===== config.mk =====
export PLATFORM = asap7
export DESIGN_NAME = gnr_node_driver
export DESIGN_NICKNAME = d
export VERILOG_FILES = /design/src/rtl/gnr_drv_pkg.sv /design/src/rtl/gnr_node_driver.sv
export SDC_FILE = /design/constraint.sdc
export NUM_CORES = 1
export LEC_CHECK = 0
export BUFFER_PORTS_ARGS = -buffer_cell BUFx4_ASAP7_75t_R
export CAP_MARGIN = 20
export CELL_PAD_IN_SITES_DETAIL_PLACEMENT = 2
export CELL_PAD_IN_SITES_GLOBAL_PLACEMENT = 2
export CORE_MARGIN = 1
export CORE_UTILIZATION = 40
export CORNER = WC
export DETAILED_ROUTE_END_ITERATION = 7
export MAX_ROUTING_LAYER = M5
export PLACE_DENSITY_LB_ADDON = 0.1
export SLEW_MARGIN = 40
export SYNTH_ARGS = -nofsm -noshare
export SYNTH_HDL_FRONTEND = slang
export SYNTH_SLANG_ARGS = --single-unit

===== constraint.sdc =====
# times in ps, capacitances in fF
create_clock -name clk -period 960 [get_ports clk]
set_clock_uncertainty 10 [all_clocks]
set_input_delay 96 -clock clk [delete_from_list [all_inputs] [get_ports clk]]
set_output_delay 96 -clock clk [all_outputs]
set_load 0.5 [all_outputs]

===== src/rtl/gnr_drv_pkg.sv =====
// Shared types and constants for the GRN node run controller.
// STEPS_PER_CYCLE is the number of clock cycles one network step occupies.
package gnr_drv_pkg;

   typedef enum logic [2:0] {
      ST_IDLE   = 3'd0,
      ST_LOAD   = 3'd1,
      ST_SETTLE = 3'd2,
      ST_S0A    = 3'd3,
      ST_S0B    = 3'd4,
      ST_S1     = 3'd5,
      ST_CHECK  = 3'd6,
      ST_DONE   = 3'd7
   } drv_state_e;

   localparam int STEPS_PER_CYCLE = 4;

endpackage


===== src/rtl/gnr_node_driver.sv =====
// Run controller for a bank of two-slot GRN nodes: loads an initial state,
// steps the network until a step limit, a fixed point or an abort.
module gnr_node_driver
   import gnr_drv_pkg::*;
#(
   parameter int NUM_NODES = 16,
   parameter int STEP_W    = 16
) (
   input  logic                 clk,
   input  logic                 rst,
   input  logic                 start,
   input  logic                 stop,
   input  logic [NUM_NODES-1:0] cfg_init,
   input  logic [STEP_W-1:0]    cfg_steps,
   input  logic [NUM_NODES-1:0] node_s0,
   input  logic [NUM_NODES-1:0] node_s1,
   output logic                 reset_nos,
   output logic                 start_s0,
   output logic                 start_s1,
   output logic [NUM_NODES-1:0] init_state,
   output logic                 busy,
   output logic                 done,
   output logic                 fixed_point,
   output logic                 aborted,
   output logic [NUM_NODES-1:0] final_s0,
   output logic [NUM_NODES-1:0] final_s1,
   output logic [STEP_W-1:0]    steps_done
);

   drv_state_e state, state_nxt;

   logic [STEP_W-1:0]      steps_lim;
   logic [STEP_W-1:0]      steps_inc;
   logic [2*NUM_NODES-1:0] prev;
   logic [2*NUM_NODES-1:0] cur;
   logic                   is_fixed;
   logic                   lim_hit;

   assign cur       = {node_s0, node_s1};
   assign is_fixed  = (cur == prev);
   assign steps_inc = (&steps_done) ? steps_done : steps_done + STEP_W'(1);
   // An all-ones limit means "no limit": the run ends only on fixed point or stop.
   assign lim_hit   = !(&steps_lim) && (steps_inc == steps_lim);

   always_ff @(posedge clk or negedge rst) begin
      if (!rst) state <= ST_IDLE;
      else      state <= state_nxt;
   end

   always_comb begin
      state_nxt = state;
      case (state)
         ST_IDLE:   if (start) state_nxt = ST_LOAD;
         ST_LOAD:   state_nxt = ST_SETTLE;
         ST_SETTLE: state_nxt = (steps_lim == '0) ? ST_DONE : ST_S0A;
         ST_S0A:    state_nxt = stop ? ST_DONE : ST_S0B;
         ST_S0B:    state_nxt = stop ? ST_DONE : ST_S1;
         ST_S1:     state_nxt = stop ? ST_DONE : ST_CHECK;
         ST_CHECK: begin
            if (stop || is_fixed || lim_hit) state_nxt = ST_DONE;
            else                             state_nxt = ST_S0A;
         end
         ST_DONE:   state_nxt = ST_IDLE;
         default:   state_nxt = ST_IDLE;
      endcase
   end

   // Strobes are decoded from state alone so at most one is ever high.
   always_comb begin
      reset_nos = (state == ST_LOAD);
      start_s0  = (state == ST_S0A) || (state == ST_S0B);
      start_s1  = (state == ST_S1);
      busy      = (state != ST_IDLE);
      done      = (state == ST_DONE);
   end

   always_ff @(posedge clk or negedge rst) begin
      if (!rst) begin
         init_state  <= '0;
         steps_lim   <= '0;
         steps_done  <= '0;
         fixed_point <= 1'b0;
         aborted     <= 1'b0;
         prev        <= '0;
         final_s0    <= '0;
         final_s1    <= '0;
      end else begin
         case (state)
            ST_IDLE: begin
               if (start) begin
                  init_state  <= cfg_init;
                  steps_lim   <= cfg_steps;
                  steps_done  <= '0;
                  fixed_point <= 1'b0;
                  aborted     <= 1'b0;
               end
            end
            ST_SETTLE: prev <= cur;
            ST_S0A, ST_S0B, ST_S1: begin
               if (stop) aborted <= 1'b1;
            end
            ST_CHECK: begin
               if (stop) begin
                  aborted <= 1'b1;
               end else begin
                  steps_done <= steps_inc;
                  if (is_fixed) fixed_point <= 1'b1;
                  else          prev        <= cur;
               end
            end
            ST_DONE: begin
               final_s0 <= node_s0;
               final_s1 <= node_s1;
            end
            default: ;
         endcase
      end
   end

endmodule


===== asap7_excerpts/config.mk =====
# Excerpt of asap7/config.mk
# A value set with ?= is a default, which the design's own settings replace.
export DONT_USE_CELLS          = *x1p*_ASAP7* *xp*_ASAP7*
export DONT_USE_CELLS          += SDF* ICG*
export IO_PLACER_H             ?= M4
export IO_PLACER_V             ?= M5
export MIN_ROUTING_LAYER       ?= M2
export MIN_CLK_ROUTING_LAYER   ?= M4
export MAX_ROUTING_LAYER       ?= M7

===== asap7_excerpts/tech.lef =====
# Excerpt of asap7/lef/asap7_tech_1x_201209.lef
LAYER M1
  TYPE ROUTING ;
  DIRECTION VERTICAL ;
  PITCH 0.036 ;
  WIDTH 0.018 ;
END M1
LAYER M2
  TYPE ROUTING ;
  DIRECTION HORIZONTAL ;
  WIDTH 0.018 ;
  PITCH 0.045 0.036 ;
END M2
LAYER M3
  TYPE ROUTING ;
  DIRECTION VERTICAL ;
  PITCH 0.036 ;
  WIDTH 0.018 ;
END M3
LAYER M4
  TYPE ROUTING ;
  DIRECTION HORIZONTAL ;
  PITCH 0.048 ;
  WIDTH 0.024 ;
END M4
LAYER M5
  TYPE ROUTING ;
  DIRECTION VERTICAL ;
  PITCH 0.048 ;
  WIDTH 0.024 ;
END M5
LAYER M6
  TYPE ROUTING ;
  DIRECTION HORIZONTAL ;
  PITCH 0.064 ;
  WIDTH 0.032 ;
END M6
LAYER M7
  TYPE ROUTING ;
  DIRECTION VERTICAL ;
  PITCH 0.064 ;
  WIDTH 0.032 ;
  TYPE ROUTING ;
  DIRECTION VERTICAL ;
END M7
# Excerpt of asap7/lef/asap7sc7p5t_28_R_1x_220121a.lef
SITE asap7sc7p5t
  CLASS CORE ;
  SIZE 0.054 BY 0.270 ;
END asap7sc7p5t

===== asap7_excerpts/setRC.tcl =====
# Excerpt of asap7/setRC.tcl
# kohm/um and fF/um, for estimates until the routed wires are extracted.
set_layer_rc -layer M2 -resistance 4.62311E-02 -capacitance 1.84542E-01
set_layer_rc -layer M3 -resistance 3.63251E-02 -capacitance 1.53955E-01
set_layer_rc -layer M4 -resistance 2.03083E-02 -capacitance 1.89434E-01
set_layer_rc -layer M5 -resistance 1.93005E-02 -capacitance 1.71593E-01
set_layer_rc -layer M6 -resistance 1.18619E-02 -capacitance 1.76146E-01
set_layer_rc -layer M7 -resistance 1.25311E-02 -capacitance 1.47030E-01
set_wire_rc -signal -resistance 3.23151E-02 -capacitance 1.73323E-01
set_wire_rc -clock -resistance 5.13971E-02 -capacitance 1.44549E-01

===== asap7_excerpts/cells.lib =====
/* An excerpt, not the whole library; the values are those that the flow read. It holds, for a
   selection of cell families, the type with the most instances after synthesis of run 1. It also
   covers part of the worst setup path after layout of run 1. Some of that path's arcs have their
   delay table, with only the index points near the path's slews and loads. Where several tables fit
   an arc's edges, the slowest sets its delay; tables that set no delay on this path are left out.
   Units and nominal conditions, the same in each file, are given once. Everything else is left out.
   */
/* asap7/lib/NLDM/asap7sc7p5t_AO_RVT_SS_nldm_211120.lib.gz */
library (asap7sc7p5t_AO_RVT_SS_nldm_211120) {
  delay_model : table_lookup;
  capacitive_load_unit (1,ff);
  leakage_power_unit : "1pW";
  time_unit : "1ps";
  voltage_unit : "1V";
  input_threshold_pct_fall : 50;
  input_threshold_pct_rise : 50;
  nom_temperature : 100;
  nom_voltage : 0.63;
  output_threshold_pct_fall : 50;
  output_threshold_pct_rise : 50;
  slew_lower_threshold_pct_fall : 10;
  slew_lower_threshold_pct_rise : 10;
  slew_upper_threshold_pct_fall : 90;
  slew_upper_threshold_pct_rise : 90;
  operating_conditions (PVT_0P63V_100C) {
    process : 1;
    temperature : 100;
    voltage : 0.63;
  }
  lu_table_template (delay_template_7x7_x1) {
    variable_1 : input_net_transition;
    variable_2 : total_output_net_capacitance;
  }
  cell (AO21x1_ASAP7_75t_R) {
    area : 0.08748;
    leakage_power () {
      value : 1595.57;
    }
    pin (Y) {
      direction : output;
      function : "(A1 * A2) + (B)";
    }
    pin (A1) {
      direction : input;
      capacitance : 0.514506;
    }
    pin (A2) {
      direction : input;
      capacitance : 0.528252;
    }
    pin (B) {
      direction : input;
      capacitance : 0.529141;
    }
  }
  cell (AO31x2_ASAP7_75t_R) {
    area : 0.23328;
    pin (Y) {
      direction : output;
      function : "(A1 * A2 * A3) + (B)";
      timing () {
        related_pin : "A3";
        timing_sense : positive_unate;
        timing_type : combinational;
        cell_rise (delay_template_7x7_x1) {
          index_1 ("20, 40");
          index_2 ("1.44, 2.88");
          values ( \
            "33.9898, 39.7549", \
            "37.6394, 43.4458" \
          );
        }
      }
    }
    pin (A1) {
      direction : input;
      capacitance : 1.02485;
    }
    pin (A2) {
      direction : input;
      capacitance : 0.952211;
    }
    pin (A3) {
      direction : input;
      capacitance : 0.942882;
    }
    pin (B) {
      direction : input;
      capacitance : 0.85922;
    }
  }
}
/* asap7/lib/NLDM/asap7sc7p5t_INVBUF_RVT_SS_nldm_220122.lib.gz */
library (asap7sc7p5t_INVBUF_RVT_SS_nldm_211120) {
  lu_table_template (delay_template_7x7_x1) {
    variable_1 : input_net_transition;
    variable_2 : total_output_net_capacitance;
  }
  cell (BUFx5_ASAP7_75t_R) {
    area : 0.11664;
    pin (Y) {
      direction : output;
      function : "A";
      timing () {
        related_pin : "A";
        timing_sense : positive_unate;
        timing_type : combinational;
        cell_rise (delay_template_7x7_x1) {
          index_1 ("80, 160");
          index_2 ("11.52, 23.04, 46.08");
          values ( \
            "66.8508, 82.1981, 112.096", \
            "84.4135, 99.8449, 129.812" \
          );
        }
      }
    }
    pin (A) {
      direction : input;
      capacitance : 0.587514;
    }
  }
  cell (INVx1_ASAP7_75t_R) {
    area : 0.04374;
    leakage_power () {
      value : 707.158;
    }
    pin (Y) {
      direction : output;
      function : "!A";
    }
    pin (A) {
      direction : input;
      capacitance : 0.578766;
    }
  }
}
/* asap7/lib/NLDM/asap7sc7p5t_OA_RVT_SS_nldm_211120.lib.gz */
library (asap7sc7p5t_OA_RVT_SS_nldm_211120) {
  lu_table_template (delay_template_7x7_x1) {
    variable_1 : input_net_transition;
    variable_2 : total_output_net_capacitance;
  }
  cell (OA21x2_ASAP7_75t_R) {
    area : 0.10206;
    pin (Y) {
      direction : output;
      function : "(A1 * B) + (A2 * B)";
      timing () {
        related_pin : "A2";
        timing_sense : positive_unate;
        timing_type : combinational;
        cell_rise (delay_template_7x7_x1) {
          index_1 ("40, 80, 160, 320");
          index_2 ("1.44, 2.88");
          values ( \
            "40.7443, 46.4653", \
            "50.5105, 56.3339", \
            "64.0367, 69.9439", \
            "82.2653, 89.0499" \
          );
        }
      }
    }
    pin (A1) {
      direction : input;
      capacitance : 0.513005;
    }
    pin (A2) {
      direction : input;
      capacitance : 0.542924;
    }
    pin (B) {
      direction : input;
      capacitance : 0.531608;
    }
  }
}
/* asap7/lib/NLDM/asap7sc7p5t_SEQ_RVT_SS_nldm_220123.lib */
library (asap7sc7p5t_SEQ_RVT_SS_nldm_220123) {
  cell (DFFASRHQNx1_ASAP7_75t_R) {
    area : 0.37908;
    leakage_power () {
      value : 4004.39;
    }
    pin (QN) {
      direction : output;
      function : "IQN";
    }
    pin (CLK) {
      direction : input;
      capacitance : 0.433982;
    }
    pin (D) {
      direction : input;
      capacitance : 0.527811;
    }
    pin (RESETN) {
      direction : input;
      capacitance : 0.704025;
    }
    pin (SETN) {
      direction : input;
      capacitance : 1.02641;
    }
    ff (IQN,IQNN) {
      clear : "!SETN";
      clocked_on : "CLK";
      next_state : "!D";
      preset : "!RESETN";
    }
  }
}
/* asap7/lib/NLDM/asap7sc7p5t_SIMPLE_RVT_SS_nldm_211120.lib.gz */
library (asap7sc7p5t_SIMPLE_RVT_SS_nldm_211120) {
  lu_table_template (delay_template_7x7_x1) {
    variable_1 : input_net_transition;
    variable_2 : total_output_net_capacitance;
  }
  cell (AND4x1_ASAP7_75t_R) {
    area : 0.10206;
    pin (Y) {
      direction : output;
      function : "(A * B * C * D)";
      timing () {
        related_pin : "D";
        timing_sense : positive_unate;
        timing_type : combinational;
        cell_rise (delay_template_7x7_x1) {
          index_1 ("20, 40");
          index_2 ("0.72, 1.44, 2.88, 5.76");
          values ( \
            "46.4281, 52.9465, 63.9305, 83.499", \
            "49.7909, 56.275, 67.2258, 86.797" \
          );
        }
      }
    }
    pin (A) {
      direction : input;
      capacitance : 0.553061;
    }
    pin (B) {
      direction : input;
      capacitance : 0.510941;
    }
    pin (C) {
      direction : input;
      capacitance : 0.507309;
    }
    pin (D) {
      direction : input;
      capacitance : 0.526481;
    }
  }
  cell (XOR2x2_ASAP7_75t_R) {
    area : 0.16038;
    pin (Y) {
      direction : output;
      function : "(A * !B) + (!A * B)";
      timing () {
        related_pin : "A";
        timing_sense : negative_unate;
        timing_type : combinational;
        when : "B";
        cell_rise (delay_template_7x7_x1) {
          index_1 ("40, 80");
          index_2 ("1.44, 2.88");
          values ( \
            "58.6494, 64.6361", \
            "67.591, 73.5733" \
          );
        }
      }
    }
    pin (A) {
      direction : input;
      capacitance : 0.847255;
    }
    pin (B) {
      direction : input;
      capacitance : 0.901156;
    }
  }
}

---- Word level (Yosys, flattened, before mapping) ----
Index checks and enable logic that the tools add are counted.
storage, ports and cells
  bits in registers ....................... 117
  bits in latches ......................... 0
  bits in writable memories ............... 0
  ROM bits ................................ 0
  input bits .............................. 68
  word-level logic and storage cells ...... 63
  memories ................................ 0
cells by class
  add/sub/neg operators ................... 1
  multipliers ............................. 0
  div/mod/pow operators ................... 0
  $lt $le $gt $ge ......................... 0
  eq/ne operators ......................... 14
  shift-type cells ........................ 0
  mux-type cells .......................... 20
  bitwise gates (word level) .............. 0
  reductions and logical operators ........ 19
operator list
  kind                                                                    number
  32-bit two-way mux                                                      2
  32-bit case mux with 2 select lines                                     1
  16-bit two-way mux                                                      3
  32-bit equality test                                                    1
  16-bit case mux with 2 select lines                                     1
  16-bit AND reduction                                                    2
  3-bit case mux with 8 select lines                                      1
  16-bit by 1-bit adder with 16-bit output (second input constant)        1
  16-bit equality test                                                    1
  16-bit logical NOT                                                      1
  3-bit equality test (second input constant)                             4
  3-bit two-way mux                                                       3
  3-bit AND reduction                                                     3
  2-bit != test (second input constant)                                   4
  3-bit by 2-bit equality test with 1-bit output (second input constant)  2
  2-bit nonzero test                                                      3
  1-bit two-way mux                                                       5
  2-bit two-way mux                                                       2
  1-bit case mux with 2 select lines                                      2
  4-bit AND reduction                                                     1
  4-bit OR reduction                                                      1
  3-bit by 1-bit equality test with 1-bit output (second input constant)  1
  3-bit logical NOT                                                       1
  1-bit logical OR                                                        3
  other kinds (5)                                                         5

---- Logic depth before layout (Yosys ltp) ----
Gate-level depths: netlist of run 1.
  depth after elaboration ................. 7
  gate-level depth with buffers ........... 9

---- Worst setup path before layout of run 1 ----
No wires, ideal clock.
  path type ............................... reg-to-reg
  start ................................... register steps_done[3]
  end ..................................... register state[2]
  library setup time ...................... 33.8 ps
  data arrival time ....................... 514.0 ps
  required time ........................... 916.2 ps
  path slack .............................. 402.2 ps
  stages on the path, launching flop included .. 9
  period minus slack after synthesis ...... 557.8 ps
  cells stage by stage .................... DFFASRHQNx1 OR4x1 BUFx6f OR3x2 AO33x2 OR4x1 AOI211x1 AND5x1 AO21x2
between the ends
  longest elaborated chain between the ends .. 7
  elaborated cells on any way between the ends .. 8
  classes of those cells .................. add/sub (1); eq/ne (1); mux (3); reduce/logical (3)
ends and longest elaborated chain
  element                                                                                  line                    text
  start, declared                                                                          gnr_node_driver.sv:27   output logic [STEP_W-1:0] steps_done
  start signal, assigned                                                                   gnr_node_driver.sv:106  steps_done <= steps_inc;
  16-bit by 1-bit adder with 16-bit output / 16-bit AND reduction (equally long branches)  gnr_node_driver.sv:41   assign steps_inc = (&steps_done) ? steps_done : steps_done + STEP_W'(1);
  16-bit two-way mux (*)                                                                   gnr_node_driver.sv:41
  16-bit equality test (*)                                                                 gnr_node_driver.sv:43   assign lim_hit = !(&steps_lim) && (steps_inc == steps_lim);
  1-bit logical AND (*)                                                                    gnr_node_driver.sv:43
  1-bit logical OR (*)                                                                     gnr_node_driver.sv:60   if (stop || is_fixed || lim_hit) state_nxt = ST_DONE;
  3-bit two-way mux (*)                                                                    gnr_node_driver.sv:60
  3-bit case mux with 8 select lines (*)                                                   gnr_node_driver.sv:52   case (state)
  end signal, assigned                                                                     gnr_node_driver.sv:47   else state <= state_nxt;
  end, declared                                                                            gnr_node_driver.sv:30   drv_state_e state, state_nxt;
Mark *: on every way between the ends. The rest lies on a longest branch, timed or not.
A chain may end at the register's enable or synchronous reset.

---- Worst setup path in the final report of run 1 ----
  start ................................... register prev[9]
  end ..................................... register prev[31]
between the ends
  longest elaborated chain between the ends .. 3
ends and longest elaborated chain
  element                               line                    text
  start, declared                       gnr_node_driver.sv:34   logic [2*NUM_NODES-1:0] prev;
  start signal, assigned                gnr_node_driver.sv:98   ST_SETTLE: prev <= cur;
  start signal, assigned                gnr_node_driver.sv:108  else prev <= cur;
  32-bit equality test                  gnr_node_driver.sv:40   assign is_fixed = (cur == prev);
  2-bit != test (no source line)        -
  3-bit AND reduction (no source line)  -
Every way passes these cells.

---- The excerpt's cells in the synthesized netlist of run 1 ----
cells by type
  cell type                      number  total area (um^2)
  DFFASRHQNx1                    117     44.352
  INVx1                          79      3.455
  AO21x1                         78      6.823
  OA21x2                         41      4.184
  XOR2x2                         30      4.811
  AND4x1                         13      1.327
  AO31x2                         1       0.233
  types not in the excerpt (32)  260     25.705
  total                          619     90.892

---- Slew, load and delay along the final worst setup path of run 1 ----
With extracted wires. A load is pins plus wire; the timer also models wire resistance, so a delay can differ from the table's value at that load.
start of the path
  path type ............................... reg-to-reg
  clock arrival at the launching flip-flop .. 123.6 ps
arcs
  cell type    pins       edges         input wire delay (ps)  input transition (ps)  fanout  load capacitance (fF)  cell delay (ps)
  DFFASRHQNx1  CLK to QN  rise to fall  0.0                    22.7                   2       2.01                   101.7
  XOR2x2       A to Y     fall to rise  0.1                    51.7                   1       1.37                   60.9
  AND5x1       E to Y     rise to rise  0.3                    19.5                   1       0.74                   61.8
  AND4x1       D to Y     rise to rise  0.1                    25.2                   2       1.77                   56.3
  AO31x2       A3 to Y    rise to rise  0.2                    37.8                   2       1.44                   37.2
  AO21x2       A2 to Y    rise to rise  0.1                    20.4                   21      18.01                  87.3
  BUFx5        A to Y     rise to rise  2.4                    143.6                  44      37.78                  111.6
  OA21x2       A2 to Y    rise to rise  9.7                    129.0                  1       0.71                   55.8
end of the path
  data arrival time ....................... 709.0 ps
  required time ........................... 1037.8 ps
  path slack .............................. 328.7 ps

==> flow_summary_export.csv, run 1 <==
group,metric,value,unit
grt,grt_max_degree,61,
cells_and_area,diodes,0,
sta,finalSetupViolations,0,
synth,yosysMostFrequentCell,"DFFASRHQNx1",
cells_and_area,final_util,53.5,%
floorplanning,core_area,223,um^2
setup_path,cp-startpoint,"prev[9]",
min_path,hp-class,"in -> reg",
placement,globalplace.congestion,0.622,
grt,grtUsageTotal,13.1,%
synth,yosysTopAreaCellShare,48.8,%
setup_path,cp-end-kind,"register",
clock_network,ctsResizeCount,0,
setup_path,reg2reg_depth,7,
setup_path,worstPathArrival,709,ps
clock_network,cts-buffers-inserted,17,
placement,placed_cells,962,
detailed_routing,vias,6668,
sta,fin_tns_setup,0,ps
synth,netlist_area,90.9,um^2
clock_network,htreeDepth,4,
cells_and_area,finalInstanceArea,119,um^2
detailed_routing,post_drt_wl_per_cell,2.37,um
detailed_routing,m3_length,1290,um
power,leakage,1250,nW
sta,slew_viol_final,0,
placement,dpl_worst_slack,307,ps
synth,synth.avg_cell_area,0.147,um^2
cells_and_area,final_layout_size_suffix_gt1_share,34.6,%
sta,timing.hold.ws,5.79,ps
sta,fin_ws,329,ps
sta,timing.final.crit_period,631,ps
clock_network,root_buffer,"BUFx4",
setup_path,cp_max_fo,44,
detailed_routing,wl_m4,145,um
floorplanning,die_w,17.1,um
setup_path,cp-endpoint,"prev[31]",
clock_network,cts_setup_buffers,0,
setup_path,rr_endpoint,"prev[31]",
clock_network,path_clk_slew,23,ps
cells_and_area,n_fill_cell,1486,
clock_network,clk_latency,125,ps
power,peakVddDrop,1.44,mV
cells_and_area,nets,951,
grt,grt_first_pass_wirelength,3670,um
sta,fin_crit_sh,65.8,%
setup_path,cp_data_required_time,1038,ps
grt,m3_usage,22.2,%
clock_network,cts_tree,"built",
synth,yosysTopAreaCell,"DFFASRHQNx1",
detailed_routing,routed_wl,2380,um
grt,grt_pass1_vias,6867,
floorplanning,die_h,17.1,um
cells_and_area,seqCellArea,44.4,um^2
placement,io_buffers,138,
detailed_routing,remaining_drc_errors,0,
cells_and_area,final_cells,1006,
synth,yosysWarnings,1,
setup_path,reg2reg_slack,329,ps
synth,synth_common_cells,"DFFASRHQNx1, INVx1, AO21x1",
synth,ys_ff_latch,117,
cells_and_area,multiInputGateArea,40.2,um^2
detailed_routing,ant_nets,0,
detailed_routing,post_drt_via_cell_ratio,6.63,
power,power_density,5700,mW/mm^2
clock_network,clockBufferDepth,2,
synth,synthCells,619,
floorplanning,design.die.area,292,um^2
placement,dpl_cell_area,112,um^2
floorplanning,num_io_pins,139,
run_status,status,"completed",
grt,use_m4,2.73,%
cells_and_area,syn_to_final_growth,31.2,%
grt,grt_util_m2,20.5,%
placement,dpl.hpwl,1770,um
detailed_routing,drt-initial-drc-count,155,
synth,synth_top_flop_cell,"DFFASRHQNx1",
floorplanning,num_rows,55,
detailed_routing,wl_m2,841,um
sta,max_slew_margin,53.7,%
sta,hold_viol,0,
job,cap_viol_max_count,0,
sta,fmax,1580,MHz
setup_path,reg2reg_from,"prev[9]",
clock_network,clock_sinks,117,
clock_network,ctsHoldBuffers,2,
synth,seq_area_frac_synth,48.8,%
synth,synth_cell_types,39,
synth,synth_area_leaders,"DFFASRHQNx1, AO21x1, XOR2x2",
grt,grt_busiest_layer,"M3",
power,p_total,0.679,mW
sta,rsz0062_at_grt,"no",
setup_path,cp-start-kind,"register",
grt,overflow,0,
floorplanning,start_util,40.8,%
sta,tightest_slew,148,ps
detailed_routing,dr.pass1.iters,4,
synth,async_flop_share,100,%
setup_path,worstSetupPathType,"reg -> reg",
how the worst min path moves through the flow:
stage                   from             to  slack, ps  cells past startpoint
6_report        cfg_steps[5]   steps_lim[5]          6                      2
5_1_grt        cfg_steps[13]  steps_lim[13]       0.08                      2
4_1_cts         cfg_steps[9]   steps_lim[9]          3                      2
3_5_place_dp   init_state[1]  init_state[1]         93                      2
3_3_place_gp   init_state[6]  init_state[6]         92                      2
2_1_floorplan            rst        aborted         58                      0
worst max-delay path: stages (launching register included):
cell and delay (ps):
DFFASRHQNx1 102, XOR2x2 61, AND5x1 62, AND4x1 56
AO31x2 37, AO21x2 87, BUFx5 112, OA21x2 56
power by group:
| group | switching (mW) | internal [mW] |
|---|---|---|
| clock network | 0.0501 | 0.0751 |
| registers | 0.0559 | 0.190 |
| logic | 0.122 | 0.185 |
| total | 0.228 | 0.450 |
registers in the layout, summed over array words and instances, names as in the netlist:
signal       count
steps_done      16
aborted          1
final_s0        16
state            3
init_state      16
prev            32
fixed_point      1
final_s1        16
steps_lim       16
cell families after synthesis:
| kind of cell | after synthesis | share of synthesized area, % |
|---|---|---|
| other | 1 | 0.0481 |
| AOI/OAI and AO/OA | 165 | 18.8 |
| DFF | 117 | 48.8 |
| and+or+nand+nor | 180 | 18.1 |
| buffers and inverters | 115 | 6.95 |
| xor gates and xnor gates | 41 | 7.25 |
layout by cell type (no fill, tap or decap), drive strengths merged:
master	netlist	routed
OR3	15	15
TIEHI	1	117
INV	79	88
NAND2	43	43
XNOR2	11	11
AO32	2	2
AOI221	1	1
AOI211	2	2
XOR2	30	30
AO33	1	1
AOI22	2	2
AO22	1	1
OR5	2	2
DFFASRHQN	117	117
OAI21	15	15
AND5	6	6
AND2	6	6
OA21	41	41
AND3	26	26
OR4	11	11
AND4	13	13
OAI22	8	8
AOI21	4	4
OR2	8	8
OA211	5	5
AO31	1	1
OA22	3	3
BUF	36	188
NOR2	50	50
AO21	79	79
routing by layer:
layer | vias to the layer above | share of wire [%]
M3 | 301 | 54
M5 | 0 | 4.5
M2 | 3793 | 35
M7 | - | 0
M4 | 103 | 6.1
M1 | 2471 | -
M6 | 0 | 0
final cells by class:
cell class                      count  share of cell area, %
Timing Repair Buffer              165                   15.0
Clock inverter                      9                  0.685
Inverter                           79                   2.90
Clock buffer                       23                   3.58
Multi-Input combinational cell    386                   33.7
Sequential cell                   117                   37.2
Tie cell                          117                   4.29
Tap cell                          110                   2.69
Note: power is estimated with default switching activity, not from simulation.
==> inputs of run 2 (changes only) <==
--- a/config.mk
+++ b/config.mk
@@ -10,7 +10,7 @@
 export CELL_PAD_IN_SITES_DETAIL_PLACEMENT = 2
 export CELL_PAD_IN_SITES_GLOBAL_PLACEMENT = 2
 export CORE_MARGIN = 1
-export CORE_UTILIZATION = 40
+export CORE_UTILIZATION = 34
 export CORNER = WC
 export DETAILED_ROUTE_END_ITERATION = 7
 export MAX_ROUTING_LAYER = M5
==> constraint.sdc (replaced) <==
# times in ps, capacitances in fF
create_clock -name clk -period 530 [get_ports clk]
set_clock_uncertainty 10 [all_clocks]
set_input_delay 53 -clock clk [delete_from_list [all_inputs] [get_ports clk]]
set_output_delay 53 -clock clk [all_outputs]
set_load 0.5 [all_outputs]
==> run 2 against run 1 <==
The flow now finishes with violations (setup timing). Final area is 8.6% higher. First-iteration DRC count down 17%. Worst hold slack better by 1.4 ps. Non-clock buffer count is 147 higher. Critical path depth up 1. Sequential share of layout area is 3.0 points lower. Routed wire length grew 10%. Sequential power is 72% higher.
==> flow_summary_export.csv, run 2 (synthesis gave the netlist of run 1 again) <==
group,metric,value,unit
placement,dpl.hpwl,1790,um
sta,max_slew_margin,56.0,%
clock_network,cts_tree,"built",
sta,finalSetupViolations,1,
cells_and_area,final_layout_size_suffix_gt1_share,43.8,%
floorplanning,die_w,18.4,um
cells_and_area,top_register,"prev",
clock_network,cts-buffers-inserted,17,
sta,slew_viol_final,0,
detailed_routing,post_drt_wl_per_cell,2.25,um
power,combinationalPowerShare,48.9,%
setup_path,cp_max_fo,4,
power,p_seq_share,33.6,%
setup_path,cp-start-kind,"register",
placement,io_buffers,138,
min_path,hp-class,"in -> reg",
power,intPower,0.832,mW
setup_path,worstSetupPathType,"reg -> reg",
floorplanning,die_h,18.4,um
clock_network,clockBufferDepth,2,
sta,timing.final.crit_period,540,ps
power,peakVddDrop,3.22,mV
clock_network,root_buffer,"BUFx4",
grt,grt_pass1_vias,7556,
cells_and_area,final_cell_mix,"BUFx2, BUFx4, DFFASRHQNx1, TIEHIx1, INVx1",
grt,grt_max_degree,58,
run_status,violations,"setup timing",
clock_network,path_clk_slew,23,ps
detailed_routing,post_drt_via_cell_ratio,6.44,
sta,hold_viol,0,
cells_and_area,largest_register_ffs,32,
sta,fmax,1850,MHz
power,p_switching,0.422,mW
detailed_routing,drt-initial-drc-count,129,
cells_and_area,final_util,49.0,%
clock_network,clock_sinks,117,
detailed_routing,dr.pass1.iters,3,
cells_and_area,diodes,0,
grt,grt_first_pass_wirelength,4080,um
detailed_routing,routed_wl,2620,um
clock_network,clk_latency,124,ps
floorplanning,start_util,34.4,%
grt,overflow,0,
setup_path,cp_data_required_time,608,ps
floorplanning,design.die.area,337,um^2
sta,timing.hold.ws,7.14,ps
power,clockPowerShare,17.5,%
power,power_density,9690,mW/mm^2
grt,grtUsageTotal,12.3,%
power,leakage,1380,nW
cells_and_area,syn_to_final_growth,42.5,%
job,cap_viol_max_count,0,
setup_path,cp-end-kind,"register",
floorplanning,num_rows,60,
detailed_routing,remaining_drc_errors,0,
floorplanning,num_io_pins,139,
cells_and_area,nets,1099,
cells_and_area,finalInstanceArea,130,um^2
power,switching_share,33.6,%
sta,rsz0062_at_grt,"yes",
placement,globalplace.congestion,0.617,
placement,dpl_cell_area,115,um^2
floorplanning,core_area,264,um^2
sta,fin_ws,-9.95,ps
detailed_routing,vias,7500,
detailed_routing,ant_nets,0,
run_status,status,"complete, but fails checks",
clock_network,htreeDepth,4,
sta,fin_tns_setup,-9.95,ps
sta,fin_crit_sh,102,%
cells_and_area,layout_commonest_cell,"BUFx2",
sta,tightest_slew,141,ps
setup_path,worstPathArrival,618,ps
[run 2: final cells by class]
type	instances	area [um^2]
Timing Repair Buffer	312	27.9
Tap cell	120	3.50
Clock inverter	10	0.875
Clock buffer	22	3.99
Tie cell	117	5.12
Multi-Input combinational cell	387	40.3
Sequential cell	117	44.4
Inverter	79	3.46
Fill cell	1761	135
[run 2: through the flow]
step / cells / worst slack [ps] / power (mW)
2_1_floorplan: 735 / -24.9 / 0.827
3_3_place_gp: 1004 / -3.72 / 1.00
3_5_place_dp: 1008 / -11.2 / 1.01
4_1_cts: 1159 / -3.73 / 1.25
5_1_grt: 1164 / -18.0 / 1.30
6_report: 1164 / -9.95 / 1.26
[run 2: path summary, 6_finish.rpt]
| kind | startpoint | to | slack (ps) | cells past startpoint |
|---|---|---|---|---|
| setup / recovery | steps_done[1] | state[2] | -10 | 8 |
| hold / removal | cfg_init[0] | init_state[0] | 7 | 4 |
| setup reg to reg | steps_done[1] | state[2] | -10 | 8 |
| hold reg to reg | init_state[5] | init_state[5] | 93 | 2 |
| max in group asynchronous | rst | final_s0[4] | 434 | 4 |
| min in group asynchronous | rst | steps_lim[2] | 9 | 4 |
[run 2: what timing repair did]
action,in CTS,in global routing
endpoints found under the hold margin,156,2
gates cloned,1,0
endpoints found under the setup margin,2,20
setup buffers,6,3
hold buffers,112,2
pin swaps,7,1
[run 2: routing by layer]
| metal | track usage, % | wire [um] | up-vias |
|---|---|---|---|
| M1 | - | - | 2768 |
| M2 | 19.8 | 973 | 4284 |
| M3 | 21.3 | 1430 | 352 |
| M4 | 2.16 | 143 | 96 |
| M5 | 2.41 | 76 | 0 |
| M6 | - | 0 | 0 |
| M7 | - | 0 | - |
[run 2: power by group through the flow]
stage	registers (mW)	logic, mW	clock network (mW)
floorplan	0.420	0.408	0
global placement	0.427	0.574	0
detailed placement	0.430	0.585	0
CTS	0.423	0.608	0.222
global route	0.429	0.646	0.229
finish	0.422	0.614	0.219
[run 2: worst max-delay path, cell delays in order (launching register included)]
cell and delay [ps]:
DFFASRHQNx1 108, BUFx3 43, OR5x2 83, XNOR2x2 54, OR2x2 31, AO21x1 27, AND5x1 58, AND5x1 59
AO21x2 31
==> inputs of run 3 (changes only) <==
==> constraint.sdc (replaced) <==
# times in ps, capacitances in fF
create_clock -name clk -period 530 [get_ports clk]
set_clock_uncertainty 10 [all_clocks]
set_input_delay 53 -clock clk [delete_from_list [all_inputs] [get_ports clk]]
set_output_delay 53 -clock clk [all_outputs]
set_load 2 [all_outputs]
==> run 3 against run 2 <==
Maximum frequency is 0.45% lower. Highest routed layer unchanged. Die area stayed put. Core utilization up 0.60 points. Non-clock buffer count is 11 higher. Sequential cell count is the same. Total power rose by 2.9%. The flow still finishes with violations (setup timing). Critical endpoint unchanged. Count of clock-buffer cells in the layout decreased by 3. Register-to-register slack got worse by 2 ps. Critical path depth decreased by 1. Final area is 1.2% higher.
==> flow_summary_export.csv, run 3 (synthesis gave the netlist of run 1 again) <==
group,metric,value,unit
floorplanning,die_w,18.4,um
setup_path,cp_max_fo,7,
sta,hold_viol,0,
sta,slew_viol_final,0,
floorplanning,core_area,264,um^2
cells_and_area,n_fill_cell,1815,
floorplanning,num_io_pins,139,
sta,fin_ws,-12.4,ps
detailed_routing,remaining_drc_errors,0,
sta,rsz0062_at_grt,"yes",
power,leakage,1410,nW
clock_network,cts-buffers-inserted,17,
cells_and_area,final_util,49.6,%
detailed_routing,ant_nets,0,
setup_path,reg2reg_depth,7,
cells_and_area,final_layout_size_suffix_gt1_share,44.5,%
setup_path,reg2reg_from,"steps_done[2]",
setup_path,cp-start-kind,"register",
detailed_routing,post_drt_wl_per_cell,2.26,um
min_path,hp-class,"in -> reg",
setup_path,worstSetupPathType,"reg -> reg",
cells_and_area,diodes,0,
grt,grtUsageTotal,12.5,%
sta,max_slew_margin,56.9,%
detailed_routing,routed_wl,2650,um
cells_and_area,top_register,"prev",
job,cap_viol_max_count,0,
power,peakVddDrop,3.38,mV
cells_and_area,multiInputGateArea,40.3,um^2
detailed_routing,post_drt_via_cell_ratio,6.43,
grt,grt_max_degree,42,
clock_network,clk_latency,124,ps
floorplanning,die_h,18.4,um
sta,fin_tns_setup,-12.4,ps
min_path,min_from,"cfg_init[1]",
placement,dpl.hpwl,1800,um
detailed_routing,vias,7561,
clock_network,htreeDepth,4,
setup_path,rr_endpoint,"state[2]",
cells_and_area,layout_commonest_cell,"BUFx2",
cells_and_area,seqCellArea,44.4,um^2
cells_and_area,final_cell_mix,"BUFx2, BUFx4, DFFASRHQNx1, TIEHIx1, INVx1",
floorplanning,design.die.area,337,um^2
sta,tightest_slew,138,ps
cells_and_area,nets,1110,
run_status,violations,"setup timing",
setup_path,cp_data_required_time,610,ps
grt,overflow,0,
clock_network,path_clk_slew,23,ps
clock_network,cts_tree,"built",
floorplanning,start_util,34.4,%
cells_and_area,finalInstanceArea,131,um^2
sta,timing.final.crit_period,542,ps
placement,io_buffers,138,
grt,grt_pass1_vias,7590,
setup_path,worstPathArrival,622,ps
sta,finalSetupViolations,1,
power,power_density,9850,mW/mm^2
floorplanning,num_rows,60,
setup_path,cp-startpoint,"steps_done[2]",
detailed_routing,drt-initial-drc-count,141,
setup_path,cp-endpoint,"state[2]",
setup_path,cp-end-kind,"register",
grt,grt_first_pass_wirelength,4150,um
sta,fin_crit_sh,102,%
clock_network,clockBufferDepth,2,
detailed_routing,dr.pass1.iters,3,
cells_and_area,syn_to_final_growth,44.3,%
placement,globalplace.congestion,0.615,
setup_path,reg2reg_slack,-12,ps
clock_network,root_buffer,"BUFx4",
run_status,status,"complete, but fails checks",
clock_network,clock_sinks,117,
placement,dpl_worst_slack,-12.4,ps
placement,dpl_cell_area,116,um^2
cells_and_area,largest_register_ffs,32,
sta,fmax,1840,MHz
## run 3: cell types whose count changed in the layout (fill, tap and decap cells not counted), sizes merged
cell / previous run / this run
CKINVDC: 0 / 2
INV: 89 / 90
BUF: 334 / 342
## run 3: repair_timing
item | 4_1_cts | 5_1_grt
resized for setup | 4 | 6
pin swaps | 4 | 4
cloned | 1 | 0
setup endpoints to repair | 2 | 22
hold endpoints to repair | 132 | 6
hold buffers | 113 | 6
setup buffers | 8 | 5
## run 3: routing by layer
metal | global-route usage (%) | wire length [um] | up-vias | share of wire, %
M1 | - | - | 2790 | -
M2 | 20.1 | 991 | 4338 | 37
M3 | 21.5 | 1450 | 342 | 54
M4 | 2.32 | 134 | 91 | 5.1
M5 | 2.59 | 81 | 0 | 3.1
M6 | - | 0 | 0 | 0
M7 | - | 0 | - | 0
## run 3: how the worst min path moves through the flow
stage                         end  slack (ps)  depth (start not counted)
floorplan                 aborted          15                          0
global placement    steps_done[3]          77                          1
detailed placement  steps_done[3]          47                          1
CTS                 init_state[2]           3                          4
global route        init_state[1]           2                          4
finish              init_state[1]           7                          4
## run 3: critical path, stage by stage, from the launching register on
cell and delay, ps:
DFFASRHQNx1 113, OR3x1 70, OR4x2 93, OR3x1 61, AND2x2 44, XNOR2x1 18, AND5x1 65, AO21x2 31
## run 3: layout make-up
cell class / instances / share of cell area (%)
Inverter: 79 / 2.64
Tie cell: 117 / 3.90
Clock inverter: 13 / 1.23
Sequential cell: 117 / 33.8
Multi-Input combinational cell: 387 / 30.7
Clock buffer: 19 / 2.76
Tap cell: 120 / 2.67
Timing Repair Buffer: 323 / 22.2
## run 3: metrics by stage
| stage | hold WS, ps | instances | total power [mW] |
|---|---|---|---|
| floorplan | 14.8 | 735 | 0.861 |
| global placement | 77.1 | 1003 | 1.03 |
| detailed placement | 47.0 | 1010 | 1.05 |
| CTS | 2.76 | 1164 | 1.29 |
| global route | 2.00 | 1175 | 1.34 |
| finish | 7.45 | 1175 | 1.29 |
## run 3: power breakdown
group | switching, mW | internal (mW)
registers | 0.0781 | 0.344
logic | 0.286 | 0.363
clock network | 0.0971 | 0.121
